**src/rtl/his_readout_pkg.sv**
```systemverilog
// Purpose : shared defaults and FSM state codes for the histogram readout block.
// Latency : n/a (constants only).
// Backpressure: n/a.
package his_readout_pkg;

    // Default bin address width and per-bin count width.
    localparam int NB_DEF    = 10;
    localparam int CNT_W_DEF = 8;

    // Readout FSM encoding, kept as plain constants for legacy tooling.
    localparam logic [1:0] ST_IDLE  = 2'd0;
    localparam logic [1:0] ST_READ  = 2'd1;
    localparam logic [1:0] ST_DRAIN = 2'd2;
    localparam logic [1:0] ST_FIN   = 2'd3;

endpackage

```
**src/rtl/his_readout_if.sv**
```systemverilog
// Purpose : readout beat stream (bin index, count, last flag) with valid/ready.
// Latency : n/a (wires only).
// Backpressure: transfer happens on a cycle where out_valid and out_ready are both high.
// Ports   : master drives out_valid/out_bin/out_count/out_last, slave drives out_ready.
interface his_readout_if #(
    parameter int NB    = his_readout_pkg::NB_DEF,
    parameter int CNT_W = his_readout_pkg::CNT_W_DEF
);
    logic             out_valid;
    logic             out_ready;
    logic [NB-1:0]    out_bin;
    logic [CNT_W-1:0] out_count;
    logic             out_last;

    modport master (
        output out_valid, out_bin, out_count, out_last,
        input  out_ready
    );

    modport slave (
        input  out_valid, out_bin, out_count, out_last,
        output out_ready
    );
endinterface

```
**src/rtl/his_readout_fifo.sv**
```systemverilog
// Purpose : 2-entry buffer absorbing the one-cycle RAM read latency.
// Latency : 1 cycle from push to out_valid; head visible directly from storage.
// Backpressure: in_ready drops when both entries are full; head held while out_ready low.
// Ports   : clk/res, in_valid/in_ready/in_data, out_valid/out_ready/out_data, occ (0..2).
module his_readout_fifo #(
    parameter int W = 19
) (
    input  logic         clk,
    input  logic         res,
    input  logic         in_valid,
    output logic         in_ready,
    input  logic [W-1:0] in_data,
    output logic         out_valid,
    input  logic         out_ready,
    output logic [W-1:0] out_data,
    output logic [1:0]   occ
);
    logic [W-1:0] ent [2];
    logic         wr_ptr;
    logic         rd_ptr;
    logic         push;
    logic         pop;

    assign in_ready  = (occ != 2'd2);
    assign out_valid = (occ != 2'd0);
    assign out_data  = ent[rd_ptr];
    assign push      = in_valid && in_ready;
    assign pop       = out_valid && out_ready;

    always_ff @(posedge clk or posedge res) begin
        if (res) begin
            ent[0] <= '0;
            ent[1] <= '0;
            wr_ptr <= 1'b0;
            rd_ptr <= 1'b0;
            occ    <= 2'd0;
        end else begin
            if (push) begin
                ent[wr_ptr] <= in_data;
                wr_ptr      <= ~wr_ptr;
            end
            if (pop) begin
                rd_ptr <= ~rd_ptr;
            end
            case ({push, pop})
                2'b10:   occ <= occ + 2'd1;
                2'b01:   occ <= occ - 2'd1;
                default: ;
            endcase
        end
    end
endmodule

```
**src/rtl/his_readout.sv**
```systemverilog
// Purpose : sweeps a finished histogram RAM in bin order, streams (bin,count), clears each bin, tracks the peak.
// Latency : first beat 2 cycles after start; 2**NB+2 cycles per sweep at full rate; done one cycle after drain.
// Backpressure: reads throttled so buffer + in-flight reads never exceed 2; stalls never drop or reorder beats.
// Ports   : clk/res; start/busy/done; ram_rd_* read port (1-cycle latency); ram_clr_* zero-write port;
//           out (stream master); peak_bin/peak_count/peak_valid running maximum.
module his_readout
    import his_readout_pkg::*;
#(
    parameter int NB    = NB_DEF,
    parameter int CNT_W = CNT_W_DEF
) (
    input  logic             clk,
    input  logic             res,
    input  logic             start,
    output logic             busy,
    output logic             done,
    output logic             ram_rd_en,
    output logic [NB-1:0]    ram_rd_addr,
    input  logic [CNT_W-1:0] ram_rd_data,
    output logic             ram_clr_en,
    output logic [NB-1:0]    ram_clr_addr,
    his_readout_if.master    out,
    output logic [NB-1:0]    peak_bin,
    output logic [CNT_W-1:0] peak_count,
    output logic             peak_valid
);
    localparam int            FW       = NB + CNT_W + 1;
    localparam logic [NB-1:0] LAST_BIN = '1;

    logic [1:0]    state;
    logic [NB-1:0] rd_addr;
    logic          rd_pend;     // read issued last cycle, data on ram_rd_data now
    logic [NB-1:0] pend_addr;   // address of that read
    logic [1:0]    occ;
    logic          fifo_in_rdy;
    logic [FW-1:0] fifo_out;
    logic          pop;
    logic [2:0]    used;
    logic [2:0]    room;

    // A beat leaving this cycle frees a slot, so count it as room; this is
    // what lets reads issue every cycle while the sink keeps up.
    assign pop  = out.out_valid && out.out_ready;
    assign used = {1'b0, occ} + {2'b0, rd_pend};
    assign room = 3'd2 + {2'b0, pop};

    assign ram_rd_en    = (state == ST_READ) && (used < room) && fifo_in_rdy;
    assign ram_rd_addr  = rd_addr;
    // The zero-write follows the read by one cycle, same address.
    assign ram_clr_en   = rd_pend;
    assign ram_clr_addr = pend_addr;

    assign busy = (state != ST_IDLE);
    assign done = (state == ST_FIN);

    his_readout_fifo #(.W(FW)) u_fifo (
        .clk       (clk),
        .res       (res),
        .in_valid  (rd_pend),
        .in_ready  (fifo_in_rdy),
        .in_data   ({pend_addr == LAST_BIN, pend_addr, ram_rd_data}),
        .out_valid (out.out_valid),
        .out_ready (out.out_ready),
        .out_data  (fifo_out),
        .occ       (occ)
    );

    assign out.out_last  = fifo_out[FW-1];
    assign out.out_bin   = fifo_out[CNT_W +: NB];
    assign out.out_count = fifo_out[CNT_W-1:0];

    always_ff @(posedge clk or posedge res) begin
        if (res) begin
            state      <= ST_IDLE;
            rd_addr    <= '0;
            rd_pend    <= 1'b0;
            pend_addr  <= '0;
            peak_bin   <= '0;
            peak_count <= '0;
            peak_valid <= 1'b0;
        end else begin
            rd_pend <= ram_rd_en;
            if (ram_rd_en) begin
                pend_addr <= rd_addr;
            end

            // Strictly greater: with ascending bins a tie keeps the lower bin.
            if (pop && (out.out_count > peak_count)) begin
                peak_bin   <= out.out_bin;
                peak_count <= out.out_count;
            end

            case (state)
                ST_IDLE: begin
                    if (start) begin
                        state      <= ST_READ;
                        rd_addr    <= '0;
                        peak_bin   <= '0;
                        peak_count <= '0;
                        peak_valid <= 1'b0;
                    end
                end
                ST_READ: begin
                    if (ram_rd_en) begin
                        // Address stops at the last bin; no wrap within a sweep.
                        if (rd_addr == LAST_BIN) begin
                            state <= ST_DRAIN;
                        end else begin
                            rd_addr <= rd_addr + 1'b1;
                        end
                    end
                end
                ST_DRAIN: begin
                    // Buffer empty with nothing in flight means the last beat has gone.
                    if ((occ == 2'd0) && !rd_pend) begin
                        state      <= ST_FIN;
                        peak_valid <= 1'b1;
                    end
                end
                ST_FIN: begin
                    state <= ST_IDLE;
                end
                default: begin
                    state <= ST_IDLE;
                end
            endcase
        end
    end
endmodule

```
**src/flat_wrapper.sv**
```systemverilog
// flat-port wrapper written by rule: the top's interface ports become plain ports
module his_readout_flat import his_readout_pkg::*;
#(
    parameter int NB    = NB_DEF,
    parameter int CNT_W = CNT_W_DEF
)
  (clk, res, start, busy, done, ram_rd_en, ram_rd_addr, ram_rd_data, ram_clr_en, ram_clr_addr, peak_bin, peak_count, peak_valid, out_out_valid, out_out_bin, out_out_count, out_out_last, out_out_ready);
  his_readout_if #(.NB(NB), .CNT_W(CNT_W)) out_i ();
  input  logic clk;
  input  logic res;
  input  logic start;
  output logic busy;
  output logic done;
  output logic ram_rd_en;
  output logic [NB-1:0] ram_rd_addr;
  input  logic [CNT_W-1:0] ram_rd_data;
  output logic ram_clr_en;
  output logic [NB-1:0] ram_clr_addr;
  output logic [NB-1:0] peak_bin;
  output logic [CNT_W-1:0] peak_count;
  output logic peak_valid;
  output wire logic [$bits(out_i.out_valid)-1:0] out_out_valid;
  output wire logic [$bits(out_i.out_bin)-1:0] out_out_bin;
  output wire logic [$bits(out_i.out_count)-1:0] out_out_count;
  output wire logic [$bits(out_i.out_last)-1:0] out_out_last;
  input wire logic [$bits(out_i.out_ready)-1:0] out_out_ready;
  assign out_out_valid = out_i.out_valid;
  assign out_out_bin = out_i.out_bin;
  assign out_out_count = out_i.out_count;
  assign out_out_last = out_i.out_last;
  assign out_i.out_ready = out_out_ready;
  his_readout #(.NB(NB), .CNT_W(CNT_W)) u_core (.clk(clk), .res(res), .start(start), .busy(busy), .done(done), .ram_rd_en(ram_rd_en), .ram_rd_addr(ram_rd_addr), .ram_rd_data(ram_rd_data), .ram_clr_en(ram_clr_en), .ram_clr_addr(ram_clr_addr), .out(out_i), .peak_bin(peak_bin), .peak_count(peak_count), .peak_valid(peak_valid));
endmodule
```
**config.mk**
```make
export PLATFORM = asap7
export DESIGN_NAME = his_readout_flat
export DESIGN_NICKNAME = d
export VERILOG_FILES = /design/src/rtl/his_readout_pkg.sv /design/src/rtl/his_readout_if.sv /design/src/rtl/his_readout_fifo.sv /design/src/rtl/his_readout.sv /design/src/flat_wrapper.sv
export SDC_FILE = /design/constraint.sdc
export NUM_CORES = 1
export LEC_CHECK = 0
export BUFFER_PORTS_ARGS = -buffer_cell BUFx2_ASAP7_75t_R
export CAP_MARGIN = 5
export CORE_MARGIN = 1.5
export CORE_UTILIZATION = 35
export CORNER = TC
export CTS_BUF_LIST = BUFx8_ASAP7_75t_R
export CTS_CLUSTER_DIAMETER = 40
export DETAILED_ROUTE_END_ITERATION = 10
export HOLD_SLACK_MARGIN = 2.0
export SETUP_SLACK_MARGIN = 15.0
export SLEW_MARGIN = 20
export SYNTH_ARGS = -nofsm -noshare
export SYNTH_HDL_FRONTEND = slang
export SYNTH_HIERARCHICAL = 1
export SYNTH_MINIMUM_KEEP_SIZE = 0
export SYNTH_SLANG_ARGS = --single-unit
```
**constraint.sdc**
```tcl
# times in ps, capacitances in fF
create_clock -name clk -period 686 [get_ports clk]
set_input_delay 0 -clock clk [delete_from_list [all_inputs] [get_ports clk]]
set_output_delay 0 -clock clk [all_outputs]
set_load 3 [all_outputs]
```
After elaboration in Yosys (flattened, before gate mapping) --
Cells that the tools add are included.
Operators by class: reductions and logical operators 18, $add $sub $neg 5, magnitude comparators 5, equality and inequality tests 13, bitwise logic cells 4, mux-type cells 25
Operators with widths (number):
- 19-bit two-way mux | 4
- 10-bit two-way mux | 6
- 38-bit bitwise mux | 1
- 8-bit two-way mux | 3
- 10-bit equality test, second input constant | 2
- 10-bit case mux with 2 select lines | 1
- 19-bit demux with 1-bit select | 1
- 10-bit by 1-bit adder with 10-bit output, second input constant | 1
- 2-bit nonzero test | 5
- 8-bit greater-than comparator | 1
- 2-bit two-way mux | 4
- 2-bit inequality test, second input constant | 4
- 2-bit case mux with 4 select lines | 1
- 4-bit AND reduction | 2
- 1-bit logical AND | 7
- 2-bit equality test, second input constant | 3
- 2-bit by 1-bit equality test with 1-bit output, second input constant | 2
- 2-bit >= comparator, second input constant | 2
- 2-bit zero test | 2
- 2-bit by 1-bit inequality test with 1-bit output, second input constant | 2
- 1-bit NOT with 2-bit output | 2
- 2-bit case mux with 2 select lines | 1
- 2-bit by 1-bit adder with 3-bit output | 1
- 2-bit by 1-bit adder with 3-bit output, first input constant | 1
- other kinds (9) | 11
Word-level totals: register bits 84, logic and storage cells 82, input bits 12

Depth between registers and ports, before layout --
Gate-level depths: netlist (run 1).
depth after elaboration 9, mapped depth 10, depth with buffers taken out 9

Cells and area by module --
The synthesis (run 1) kept the hierarchy.
Modules (own cells, without submodules):
- his_readout | cells an instance 260, instances 1, area an instance 34.817 µm²
- his_readout_fifo | cells an instance 213, instances 1, area an instance 31.289 µm²

Worst setup path before layout (run 1) --
OpenSTA, ideal clock, no wires.
path kind reg-to-reg, from register u_core.u_fifo.rd_ptr, to register u_core.peak_bin[4], cell stages (with the launch flop) 11, period minus slack after synthesis 417.9 ps, arrival 399.3 ps, path buffers 3, required time 667.4 ps, setup slack 268.1 ps, setup time 18.6 ps, cell sequence DFFASRHQNx1 BUFx2 BUFx2 OA21x2 XOR2x2 AND5x1 OR3x1 AND3x1 BUFx2 AND3x1 OR2x2
On the way: cells in the longest elaborated chain, start to end 9
Ends and longest elaborated chain:
- start, declared | RTL line his_readout_fifo.sv:20 | logic rd_ptr;
- start signal, assigned | RTL line his_readout_fifo.sv:43 | rd_ptr <= ~rd_ptr;
- 1-bit NOT with 2-bit output (not written as such) * | RTL line his_readout_fifo.sv:26 | assign out_data = ent[rd_ptr];
- 19-bit two-way mux (not written as such) * (3 in series) | RTL line his_readout_fifo.sv:26
- net out_out_count[7] | RTL line flat_wrapper.sv:24 | output wire logic [$bits(out_i.out_count)-1:0] out_out_count;
- 8-bit greater-than comparator * | RTL line his_readout.sv:88 | if (pop && (out.out_count > peak_count)) begin
- 1-bit logical AND * | RTL line his_readout.sv:88
- 10-bit two-way mux * | RTL line his_readout.sv:88
- 10-bit two-way mux | RTL line his_readout.sv:95 | if (start) begin
- 10-bit two-way mux * | RTL line his_readout.sv:93 | case (state)
- end signal, assigned | RTL line his_readout.sv:89 | peak_bin <= out.out_bin;
- end, declared | RTL line his_readout.sv:23 | output logic [NB-1:0] peak_bin,
The timed path passes the listed nets; every way through them passes the cells marked *. The select of a mux whose other input is x is not followed. A chain may end at the register's enable or synchronous reset.

Worst setup path in the final report (run 1) --
from register u_core.u_fifo.rd_ptr, to register u_core.peak_count[2]
On the way: cells in the longest elaborated chain, start to end 9
Ends and longest elaborated chain:
- 1-bit NOT with 2-bit output (not written as such) * | RTL line his_readout_fifo.sv:26
- 19-bit two-way mux (not written as such) * (3 in series) | RTL line his_readout_fifo.sv:26
- 8-bit greater-than comparator | RTL line his_readout.sv:88
- 1-bit logical AND | RTL line his_readout.sv:88
- 8-bit two-way mux * | RTL line his_readout.sv:88
- 8-bit two-way mux | RTL line his_readout.sv:95
- 8-bit two-way mux * | RTL line his_readout.sv:93
- end signal, assigned | RTL line his_readout.sv:90 | peak_count <= out.out_count;
- end, declared | RTL line his_readout.sv:24 | output logic [CNT_W-1:0] peak_count,
Mark *: on every way between the ends. The rest lies on a longest branch, timed or not. The select of a mux whose other input is x is not followed.

==> flow_results.org, run 1 <==
** Final layout
- Commonest cells after routing, fill and taps aside :: 100 x BUFx2, 84 x DFFASRHQNx1, 84 x TIEHIx1
- 0 antenna diodes ended up in the layout.
- The area growth from synthesis to layout is 21.2%.
- Number of nets in the layout :: roughly 660
- Final non-filler cell area :: 80.1 um2
- The library cell used most frequently in the layout, excluding fill and tap cells, is BUFx2.
- Of the cells placed in the final design, the portion with a size suffix greater than 1 is 37.4%.
- The layout has 960 filler cells.

** Floorplanning
- The total area inside the core boundary comes to between 150 and 200 um2.
- Once the floorplan was initialized, standard cells occupied between 30% and 40% of the core.
- The die is about 17 um wide.
- The die covers approximately 280 um2.
- Die outline height :: between 15 and 20 um
- 75 I/O pins were placed.
- Number of core rows :: 50

** STA
- Max Clk Rate :: 2180 MHz
- Count of endpoints failing hold in the final timing report :: 0
- Number of max-slew violations in the final report :: 0
- Worst hold slack after final layout :: between 5 and 6 ps
- Setup repair after global routing left no endpoint under its margin.
- Final setup violation count :: 0
- Relative max-transition margin :: between 30 and 40%
- Sum of negative setup slack :: 0 ps
- Setup slack of the critical path after layout :: between 200 and 250 ps
- Fraction of the cycle the final worst path needs :: about two thirds
- Counting I/O delays and the setup requirement, the final critical path takes ~460 ps.
- Fin Clk Skew :: 2.94 ps
- At the pin with the least slew margin, the transition time is between 200 and 250 ps.

** Power and ir drop
- Internal power comes to between 0.5 and 0.6 mW.
- The worst-case IR drop observed on VDD is ~0.003 V.
- The design draws just under 1 mW.
- Switching power :: approximately 0.40 mW
- Register share of total power :: 30.7%
- Power density normalized to cell area :: 12,300 mW/mm2
- Clock share of power :: a little under an eighth
- Net switching is roughly two fifths of the power.
- Power share of the combinational group :: around 58%
- The analysis attributes to cell leakage a power of between 50 and 60 nW.

** Synthesis
- Of the total synthesized cell area, the portion taken by full adders, half adders and majority gates is less than 1%.
- By area, the combinational part of the netlist is dominated by simple AND/OR/NAND/NOR gates.
- During synthesis, Yosys emitted a total of 34 warnings.
- In this run the biggest area consumer among cell types represents ~48% of the synthesized area.
- Basic-gate share of the synthesized area counting and, or, nand and nor cells :: approximately a quarter
- Sequential cell area fraction in the yosys report :: between 40% and 50%
- Post-synth design cell area :: roughly 66 um2
- Share of async-settable or async-resettable flops after synthesis :: between 90% and 100%
- Among all flip-flop cells after synthesis, the most frequent one is DFFASRHQNx1.
- Post-synthesis register bit count :: 84
- The synthesized netlist devotes 16.1% of its cell area to compound gates.
- Of all cell types, the one taking the most synthesized area is DFFASRHQNx1.
- Counting distinct cell types in the post-synthesis netlist gives 37.
- Average instance area after synthesis :: 0.140 um2
- Yosys attributes the largest share of cell area to DFFASRHQNx1 48%, OA21x2 11%, NAND2x1 10%.
- Share of the synthesized netlist area taken by xor and xnor gates :: about 2.5%
- Synthesis produced roughly 470 cells.

** Setup path
- Of all nets on the critical path, the largest fanout is 22.
- Kind of capture point of the worst setup path :: register
- Flop-to-flop setup slack :: 228 ps
- RR Endpoint :: u_core/peak_count[2]
- The startpoint identified for the worst register-to-register timing path is u_core/u_fifo/rd_ptr.
- At the worst endpoint, the required time is 722 ps.
- STA classifies the critical path startpoint as a register.
- The setup path with the least slack is of type register to register.
- The worst register-to-register path has a depth of 8.
- Worst path arrival time :: 494 ps

** Clocking
- The longest clock path from root to sink contains 2 buffers.
- Clock tree synthesis inserted a total of 9 buffers.
- For this design, the sink count on the clock tree is between 80 and 90.
- Clock-pin slew was measured on the worst setup and hold paths at approximately 17 ps.
- After clock tree synthesis, the flow added hold-fix buffers numbering 23.
- Source-to-sink clock delay at the later pin of the worst-skew pair :: around 54 ps
- In this run the number of H-tree levels came out at 3.
- CTS-repair resized insts :: 0
- CTS tree :: done
- Once the clock tree was built, the setup fixing pass inserted 0 buffers.
- The cell sitting at the root of the clock tree is a BUFx8.

** Placed design
- Port buffering added between 70 and 80 buffers.
- Final weighted congestion in routability-driven placement :: just over 0.5
- Post-DP HPWL :: about 1000 um
- At the placement stage, the worst setup path has a slack of between 200 and 250 ps.
- In this run the cell area measured after placement is about 76 um2.

** Drt
- Detailed routing inserted a total of around 4,500 vias.
- Via-to-Cell Ratio :: approximately 6.0
- The first detailed-routing pass ran for 3 iterations.
- The routed design uses 96 um of M4 wire.
- After detailed routing, the number of remaining DRC violations is 0.
- Total M3 wirelength after detailed routing :: ~630 um
- Wire length on M2 :: around 570 um
- Wires add up to about 1300 um.
- WL/cell :: approximately 1.8 um
- The first routing iteration left 46 violations.
- In this run the remaining antenna-violating nets after routing total 0.

** Min path
- Type of the tightest min-delay check :: input port to register
- The worst hold path terminates at u_core/u_fifo/ent[20].
- The worst hold path begins at ram_rd_data[1].
- Number of cells on the worst hold path :: 4

** GRT
- Maximum number of pins on one net before global-route repair :: 43
- Wire length of the first global-routing pass :: roughly 2100 um
- Number of global-route vias before repair :: 4,146
- Global Route Usage Sum :: 5.91%
- Grt total ovfl :: 0

** Run
- Max-cap violations in this run came to 0.

** Run status
- The run finished with clean final reports.
## synthesized netlist by cell type (2+ instances only)
cell type,n
OR4x1,6
AND4x1,2
OR5x1,2
XNOR2x1,2
AO21x1,8
OAI21x1,6
TIEHIx1,2
INVx1,72
AND3x1,39
BUFx3,3
BUFx2,15
XOR2x2,7
OA22x2,2
BUFx12f,2
AND5x1,2
DFFASRHQNx1,84
OA21x2,70
OA211x2,5
OR3x1,9
AND2x2,9
NAND2x1,77
NOR2x1,5
OR2x2,23
AOI21x1,5
OR3x2,2
BUFx6f,3
## power by group through the flow
stage / logic (mW) / registers [mW] / clock network, mW
finish: 0.572 / 0.303 / 0.112
global route: 0.604 / 0.308 / 0.119
CTS: 0.578 / 0.303 / 0.114
detailed placement: 0.573 / 0.307 / 0
global placement: 0.568 / 0.305 / 0
floorplan: 0.500 / 0.291 / 0
## metal layers
metal	GRT usage, %	vias up	part of all wire, %
M4	2.35	46	7.2
M3	11.3	200	47
M1	-	1772	-
M6	0	0	0
M7	0	-	0
M2	13.6	2494	42
M5	1.67	0	3.0
## worst max-delay path, cell delays in order, from the launching register on
cell	delay (ps)
DFFASRHQNx1	123
BUFx3	64
NAND2x1	14
OA21x2	26
OA22x2	28
OR5x1	54
NAND3x1	70
AND3x1	37
OR2x2	20
## kinds of logic (layout without fill, tap and decap cells)
logic type / Yosys count / after routing
adders and majority gates: 1 / 1
xor gates and xnor gates: 10 / 10
AOI/OAI and AO/OA: 100 / 100
buffers and inverters: 96 / 191
and+or+nand+nor: 180 / 180
other: 2 / 84
DFF: 84 / 84
## worst max-delay path by stage
stage / startpoint / endpoint / slack, ps / depth (start not counted)
3_3_place_gp: u_core/u_fifo/rd_ptr / u_core/peak_bin[6] / 233 / 9
6_report: u_core/u_fifo/rd_ptr / u_core/peak_count[2] / 228 / 8
2_1_floorplan: u_core/u_fifo/rd_ptr / u_core/peak_bin[4] / 268 / 10
3_5_place_dp: u_core/u_fifo/rd_ptr / u_core/peak_count[5] / 229 / 9
5_1_grt: u_core/u_fifo/rd_ptr / u_core/peak_bin[1] / 209 / 9
4_1_cts: u_core/u_fifo/rd_ptr / u_core/peak_count[2] / 226 / 9
## final cells by class
| class | count | area [um2] | area share [%] |
|---|---|---|---|
| sequential | 84 | 31.8 | 39.7 |
| clock buffer | 12 | 2.10 | 2.62 |
| timing repair buffer | 102 | 7.46 | 9.31 |
| inverter | 73 | 3.25 | 4.06 |
| tie | 84 | 3.67 | 4.58 |
| clock inverter | 4 | 0.277 | 0.346 |
| multi-input combinational | 291 | 28.6 | 35.7 |
| tap | 100 | 2.92 | 3.64 |
## stage by stage
stage / std cells / utilization (%)
floorplan: 555 / -
global placement: 708 / 41.0
detailed placement: 708 / 41.0
CTS: 747 / 43.2
global route: 750 / 43.3
finish: 750 / 43.3
## registers in the layout, summed over array words and instances (netlist names)
register,count
u_core/u_fifo/ent,38
u_core/peak_bin,10
u_core/ram_clr_addr,10
u_core/ram_rd_addr,10
u_core/peak_count,8
u_core/state,2
u_core/u_fifo/occ,2
u_core/peak_valid,1
u_core/ram_clr_en,1
u_core/u_fifo/rd_ptr,1
u_core/u_fifo/wr_ptr,1
(Power assumes the default switching activity.)
==> run 2, diff against run 1 <==
--- a/config.mk
+++ b/config.mk
@@ -5,6 +5,7 @@
 export SDC_FILE = /design/constraint.sdc
 export NUM_CORES = 1
 export LEC_CHECK = 0
+export ABC_AREA = 1
 export BUFFER_PORTS_ARGS = -buffer_cell BUFx2_ASAP7_75t_R
 export CAP_MARGIN = 5
 export CORE_MARGIN = 1.5
==> constraint.sdc (replaced) <==
# times in ps, capacitances in fF
create_clock -name clk -period 390 [get_ports clk]
set_input_delay 0 -clock clk [delete_from_list [all_inputs] [get_ports clk]]
set_output_delay 0 -clock clk [all_outputs]
set_load 3 [all_outputs]
==> run 2 against run 1 <==
  * Largest power group unchanged
  * Clock skew is 0.78 ps higher
  * Setup slack worse by 200 ps
  * Cell count is 14% higher
  * First-iteration DRC count is 63% higher
  * Global-route usage is 0.051 points lower
  * Cell area is 17% higher
  * Sequential power is 22% higher
  * Synthesized cell count is 22% higher
==> flow_results.org, run 2 <==
** Floorplanning
- The floorplan die area is 327 um2 (+17%).
- Die outline height :: 18.1 um (+7.9%)
- The total core area was 223 um2 (+20%).
- Number of core rows :: 55 (+10%)
- Initial Util :: 35.7% (about the same)
- The number of I/O pins was 75 (unchanged).
- Die width :: 18.1 um (+7.9%)

** Setup path
- Type of the worst setup path :: register to register
- Worst-path fanout max :: 16 (-27%)
- The worst setup path is launched from a register.
- The worst path required time was 426 ps (-297 ps).
- Kind of capture point of the worst setup path :: register
- Worst path arrival time :: 394 ps (-100 ps)

** Final layout
- The net count reported at finish is 755 (+15%).
- Diode count :: 0 (unchanged)
- Share of final-layout standard cells stronger than drive strength 1 :: 27.3% (-10 points)
- The multi-input combinational cell area is 39.5 um2 (+38%).
- In the layout the commonest cells are 94 x BUFx2, 88 x INVx1, 84 x DFFASRHQNx1, 84 x TIEHIx1, 76 x OAI21x1.
- Area added between synthesis and finish :: 18.1%
- The area taken by flip-flops and latches was 31.8 um2 (unchanged).
- The library cell used most frequently in the layout, excluding fill and tap cells, is BUFx2.
- Max reg flops :: 38 (unchanged)
- The register with the most flip-flops in the final layout is u_core/u_fifo/ent.
- Number of filler instances in the final layout :: 1,142 (+19%)

** Placed design
- Final weighted congestion in routability-driven placement :: 0.517 (-0.60%)
- Post-DP HPWL :: 1130 um (+15%)
- Port buffer count :: 74 (unchanged)

** Drt
- The sum of routed wire length over all layers is 1510 um (+12%).
- Total length of routed M4 wires :: 112 um (+17%)
- The remaining antenna violation count came to 0 (unchanged).
- Starting DRT DRC Count :: 75 (+63%)
- The via count normalized by instance count is 5.97 (-0.75%).
- WL/cell :: 1.75 um (-1.8%)
- Wire length on M2 :: 644 um (+13%)
- The DRC violation count after routing was 0 (unchanged).
- The number of optimization iterations in the first detailed-route pass was 3 (unchanged).
- Total M3 wirelength after detailed routing :: 713 um (+12%)
- The via count of the routed design was 5,123 (+14%).

** Clocking
- The clock input transition at the sequential cells of the worst setup and hold paths is 18 ps (about the same).
- The maximum buffer depth of the clock tree came to 2 (unchanged).
- In this run the clock root is driven by a BUFx8.
- CTS tree :: done
- The post-CTS resize count came to 0 (unchanged).
- Source-to-sink clock delay at the later pin of the worst-skew pair :: 55 ps (about the same)
- Clock Sink Count :: 84 (unchanged)
- The number of buffers added by the clock tree synthesis step is 9 (unchanged).
- # hold bufs at CTS :: 20 (-13%)
- H-tree depth :: 3 (unchanged)
- Number of buffers inserted by post-CTS setup repair :: 0 (unchanged)

** Min path
- The path class of the tightest hold or removal check is input port to async pin.

** Synthesis
- Synth warn :: 34 (unchanged)
- Post-synth design cell area :: 79.5 um2 (+20%)
- The synthesized instance count was 577 (+22%).
- Average instance area after synthesis :: 0.138 um2 (-1.4%)
- Ranked by total cell area, the synthesized netlist is headed by DFFASRHQNx1 40%, OAI21x1 11%, NAND3x1 9.3%.
- The number of storage elements in the synthesis netlist was 84 (unchanged).
- In the synthesized netlist, the cells that appear most often are 90 x INVx1, 84 x DFFASRHQNx1, 76 x OAI21x1.
- The fraction of registers with async set/reset was 100% (unchanged).
- Flip-flop cell with the highest count after synthesis :: DFFASRHQNx1
- The count of different cell masters after synthesis was 32 (-14%).
- Fraction of post-synthesis cell area in the top cell type by area :: 40.0% (-8.1 points)
- In the post-synthesis netlist, the cell with the most instances is INVx1.
- DFFASRHQNx1 takes more of the synthesized area than any other cell.
- Sequential cell area fraction in the yosys report :: 40.0% (-8.1 points)

** STA
- Setup repair after global routing left no endpoint under its margin.
- Final critical path time including I/O delays and setup :: 358 ps (-99.6 ps)
- Slew @ Worst Pin :: 193 ps (-22.4 ps)
- The tightest slew margin relative to the limit was 39.6% (+7.0 points).
- The number of hold violations in the final report is 0 (unchanged).
- Max Clk Rate :: 2790 MHz (+28%)
- Sum of negative setup slack :: 0 ps (unchanged)
- Final setup violation count :: 0 (unchanged)
- The number of max-slew violations in the final report is 0 (unchanged).
- The clock skew after layout came to 3.72 ps (+0.777 ps).
- The final clock period utilization by the worst path came to 91.9% (+25 points).
- The worst hold slack is 4.69 ps (-0.526 ps).

** GRT
- Global Route Usage Sum :: 5.85% (-0.051 points)
- Number of global-route vias before repair :: 4,850 (+17%)
- Wire length of the first global-routing pass :: 2480 um (+16%)
- Maximum number of pins on one net before global-route repair :: 43 (unchanged)
- Grt total ovfl :: 0 (unchanged)

** Power and ir drop
- Power density normalized to cell area :: 16,500 mW/mm2 (+34%)
- Worst IR drop on VDD :: 0.00648 V (+120%)
- The leakage power was 63.6 nW (+20%).

** Run status
- The run finished with clean final reports.

** Run
- Number of max-cap violations :: 0 (unchanged)
==> run 2: stage by stage <==
step	util, %	area [um2]	setup slack, ps	std cells	power (mW)
finish	42.2	94.0	31.6	858	1.55
global route	42.2	94.0	16.9	858	1.62
CTS	42.2	94.0	31.7	858	1.57
detailed placement	40.4	90.1	32.6	822	1.37
global placement	40.4	90.1	41.2	822	1.35
floorplan	-	83.2	15.2	659	1.24
==> run 2: final timing paths <==
check | start | endpoint | slack (ps) | depth (start not counted)
hold reg to reg | u_core/u_fifo/ent[34] | u_core/u_fifo/ent[34] | 65 | 3
min in group clk | out_out_ready | u_core/u_fifo/occ[0] | 5 | 5
setup / recovery | u_core/u_fifo/rd_ptr | u_core/peak_bin[2] | 32 | 14
hold / removal | res | u_core/peak_bin[8] | 5 | 3
setup reg to reg | u_core/u_fifo/rd_ptr | u_core/peak_bin[2] | 32 | 14
max in group asynchronous | res | u_core/state[1] | 336 | 3
==> run 2: where the power goes <==
group | switching, mW | internal, mW | total, mW
Clock | 0.0904 | 0.108 | 0.198
Sequential | 0.0556 | 0.316 | 0.371
Combinational | 0.627 | 0.353 | 0.980
==> run 2: routing by layer <==
metal | track usage, % | up-vias | share of wire (%)
M6 | 0 | 0 | 0
M4 | 1.93 | 33 | 7.4
M2 | 14.1 | 2844 | 43
M1 | - | 2034 | -
M7 | 0 | - | 0
M3 | 11.2 | 212 | 47
M5 | 1.40 | 0 | 2.3
==> run 2: cell type report <==
cell class                      count  share of cell area, %
Clock buffer                       12                   2.23
Clock inverter                      4                  0.295
Inverter                          102                   5.15
Multi-Input combinational cell    354                   42.1
Sequential cell                    84                   33.9
Tap cell                          110                   3.41
Tie cell                           84                   3.91
Timing Repair Buffer              108                   9.03
==> run 2: cells by family (layout without fill, tap and decap cells) <==
| logic type | after synthesis | after routing | synth area share [%] |
|---|---|---|---|
| XOR/XNOR | 7 | 7 | 1.41 |
| flip-flops | 84 | 84 | 40.0 |
| other | 2 | 84 | 0.110 |
| AND/OR/NAND/NOR | 218 | 218 | 30.5 |
| adder cells (fa/ha/maj) | 2 | 2 | 0.330 |
| buffers and inverters | 137 | 226 | 10.2 |
| AO/OA/AOI/OAI | 127 | 127 | 17.4 |
==> run 2: worst max-delay path: stages (launching register included) <==
cell and delay, ps:
DFFASRHQNx1 65, BUFx6f 32, NOR2x1 14, AO21x1 27, AND2x2 28, INVx1 10, NAND2x1 12, NOR2x1 13
NAND2x1 18, INVx1 13, AOI21x1 18, NAND2x2 23, BUFx6f 29, AND2x2 23, NOR2x1 10
==> run 3, diff against run 2 <==
--- a/config.mk
+++ b/config.mk
@@ -8,7 +8,7 @@
 export ABC_AREA = 1
 export BUFFER_PORTS_ARGS = -buffer_cell BUFx2_ASAP7_75t_R
 export CAP_MARGIN = 5
-export CORE_MARGIN = 1.5
+export CORE_MARGIN = 2.5
 export CORE_UTILIZATION = 35
 export CORNER = TC
 export CTS_BUF_LIST = BUFx8_ASAP7_75t_R
==> run 3 against run 2 <==
  * First-iteration DRC count grew 83%
  * Clock skew grew 0.20 ps
  * Global-route usage shrank 1.1 points
  * Power shrank 0.51%
  * Sequential share of layout area is essentially flat
  * Die area grew 23%
  * Maximum frequency shrank 1.6%
  * Core utilization is essentially flat
  * Flip-flop and latch count is the same
  * Largest cell class unchanged
  * Highest routed layer unchanged
==> flow_results.org, run 3 (synthesized netlist as in run 2, its figures left out) <==
** Min path
- The tightest min-delay check is of the input port to async pin type.

** Drt
- Residual DRC count :: 0 (unchanged)
- The M3 wirelength from detailed routing came to 727 um (+2.0%).
- Wire length on M2 :: 679 um (+5.4%)
- The number of optimization iterations in the first detailed-route pass came to 2 (-1).
- Top layer used by detailed routing :: M5
- Final wirelength :: 1580 um (+5.2%)
- WL/cell :: 1.84 um (+5.0%)
- Via-to-Cell Ratio :: 6.01 (+0.62%)
- Total length of routed M4 wires :: 139 um (+24%)
- The remaining antenna violation count was 0 (unchanged).
- The via count of the routed design came to 5,167 (+0.86%).
- The number of design-rule violations left by the first detailed-router iteration is 137 (+83%).

** Placed design
- The final weighted congestion in routability-driven placement was 0.508 (-1.6%).
- The worst-case setup slack after placement is 14.6 ps (-18.0 ps).
- The number of buffer cells added on primary ports came to 74 (unchanged).
- The placed wire-length estimate came to 1190 um (+4.8%).
- Inst Count DP :: 820 (-0.24%)

** STA
- RSZ-0062 raised after global routing :: no
- The setup TNS was 0 ps (unchanged).
- Relative max-transition margin :: 36.7% (-2.9 points)
- Fraction of the cycle the final worst path needs :: 93.4% (+1.5 points)
- Final critical path time including I/O delays and setup :: 364 ps (+5.71 ps)
- Slew @ Worst Pin :: 203 ps (+9.30 ps)
- The clock skew after layout was 3.92 ps (+0.200 ps).
- Max Clk Rate :: 2750 MHz (-1.6%)
- Final setup violation count :: 0 (unchanged)
- Number of max-slew violations in the final report :: 0 (unchanged)
- Setup slack of the critical path after layout :: 25.8 ps (-5.71 ps)
- The number of hold violations in the final report was 0 (unchanged).

** Setup path
- Worst path arrival time :: 402 ps (+8 ps)
- In this run the critical register-to-register path is captured at u_core/peak_bin[3].
- Launch point of the worst path :: u_core/u_fifo/rd_ptr
- The worst reg2reg path depth was 14 (unchanged).
- The critical path ends at u_core/peak_bin[3].
- The worst setup path is captured at a register.
- Reg-to-reg critical path startpoint :: u_core/u_fifo/rd_ptr
- The setup path with the least slack is of type register to register.
- The critical-path maximum fanout came to 18 (+2).
- The slack of the worst reg-to-reg path was 26 ps (-6 ps).
- The worst setup path is launched from a register.
- Required time at the endpoint of the critical path :: 428 ps (+2 ps)

** Clocking
- The maximum buffer depth of the clock tree is 2 (unchanged).
- Cell at the root of the clock tree :: BUFx8
- The clock network latency to the later pin of the worst-skew pair is 56 ps (about the same).
- H-tree depth :: 3 (unchanged)
- CTS tree :: done
- The number of buffers added by the clock tree synthesis step was 9 (unchanged).
- Clk slew on worst S/H paths :: 19 ps (about the same)
- Clock Sink Count :: 84 (unchanged)

** Final layout
- Ranked by flip-flop count, first place goes to u_core/u_fifo/ent.
- Final core area utilization :: 42.1% (-0.046 points)
- Most common cell after layout, fill and taps aside :: BUFx2
- The flip-flop count of the largest register, all copies and words added came to 38 (unchanged).
- Reg area :: 31.8 um2 (unchanged)
- The diode insertion count for antenna repair came to 0 (unchanged).
- Post-route insts no fill :: 860 (+0.23%)
- The share of final-layout standard cells stronger than drive strength 1 is 27.5% (+0.19 points).
- The net count reported at finish is 757 (+0.26%).
- The multi-input combinational cell area came to 39.5 um2 (unchanged).
- Area added between synthesis and finish :: 18.0%
- The fill cell instance count of the final layout came to 1,140 (-0.18%).
- The top cell types in the final layout, fill and taps aside, are 97 x BUFx2, 88 x INVx1, 84 x DFFASRHQNx1, 84 x TIEHIx1, 76 x OAI21x1.

** Power and ir drop
- Leakage power :: 63.1 nW (-0.74%)
- The power per standard cell area is 16,400 mW/mm2 (-0.40%).
- Worst IR drop on VDD :: 0.00565 V (-13%)

** Floorplanning
- Die width :: 20.1 um (+11%)
- The initial core utilization came to 35.7% (unchanged).
- The floorplan die area is 403 um2 (+23%).
- Ports placed on the boundary :: 75 (unchanged)
- Core Area :: 223 um2 (unchanged)
- The number of placement rows is 55 (unchanged).
- Die outline height :: 20.1 um (+11%)

** GRT
- The total congestion overflow is 0 (unchanged).
- Number of global-route vias before repair :: 4,864 (+0.29%)
- The global-route wire length before repair came to 2540 um (+2.5%).
- The largest net degree at the start of global routing was 43 (unchanged).
- Global Route Usage Sum :: 4.80% (-1.1 points)

** Run
- The number of maximum-capacitance violations came to 0 (unchanged).

** Run status
- Result of the run :: complete, no violations
==> run 3: how the worst min path moves through the flow <==
stage	from	slack [ps]	cells after the start	to
after floorplan	ram_rd_data[0]	8	2	u_core/u_fifo/ent[19]
after global placement	ram_rd_data[2]	31	3	u_core/u_fifo/ent[21]
after detailed placement	ram_rd_data[1]	32	3	u_core/u_fifo/ent[1]
after CTS	out_out_ready	3	5	u_core/u_fifo/occ[0]
after global routing	ram_rd_data[0]	3	5	u_core/u_fifo/ent[0]
final	res	0.7	3	u_core/peak_bin[1]
==> run 3: critical path, cell delays in order (launching register included) <==
cell and delay, ps:
DFFASRHQNx1 67, BUFx6f 32, NOR2x1 13, AO21x2 24, AND2x2 27, NOR2x1 13, NAND2x1 15, INVx1 11
NAND2x1 16, INVx1 13, AOI21x1 18, NAND2x2 23, BUFx6f 31, AND2x2 26, NOR2x1 11
==> run 3: repair_timing <==
item                                    CTS  global route
hold buffers                             22             1
setup buffers                             0             1
endpoints found under the hold margin   104             1
resized for setup                         1             3
endpoints found under the setup margin    6            15
==> run 3: power breakdown <==
part           internal (mW)  switching, mW
registers              0.315         0.0558
clock network         0.0939         0.0971
logic                  0.350          0.629
==> run 3: layout make-up <==
cell class | count | share of cell area [%]
Inverter | 102 | 5.16
Multi-Input combinational cell | 354 | 42.1
Clock inverter | 6 | 0.513
Sequential cell | 84 | 33.9
Clock buffer | 10 | 1.86
Tie cell | 84 | 3.91
Tap cell | 110 | 3.42
Timing Repair Buffer | 110 | 9.09
==> run 3: metrics by stage <==
step / area [um2] / power (mW) / hold WS (ps)
6_report: 93.9 / 1.54 / 0.742
2_1_floorplan: 83.2 / 1.24 / 8.14
5_1_grt: 93.9 / 1.61 / 3.31
3_5_place_dp: 89.8 / 1.36 / 31.6
3_3_place_gp: 89.8 / 1.35 / 30.9
4_1_cts: 93.6 / 1.55 / 2.58
==> run 3: per-layer routing <==
layer,track usage (%),up-vias
M1,-,2038
M2,11.2,2910
M3,8.81,182
M4,2.39,37
M5,1.12,0
M6,0,0
M7,0,-
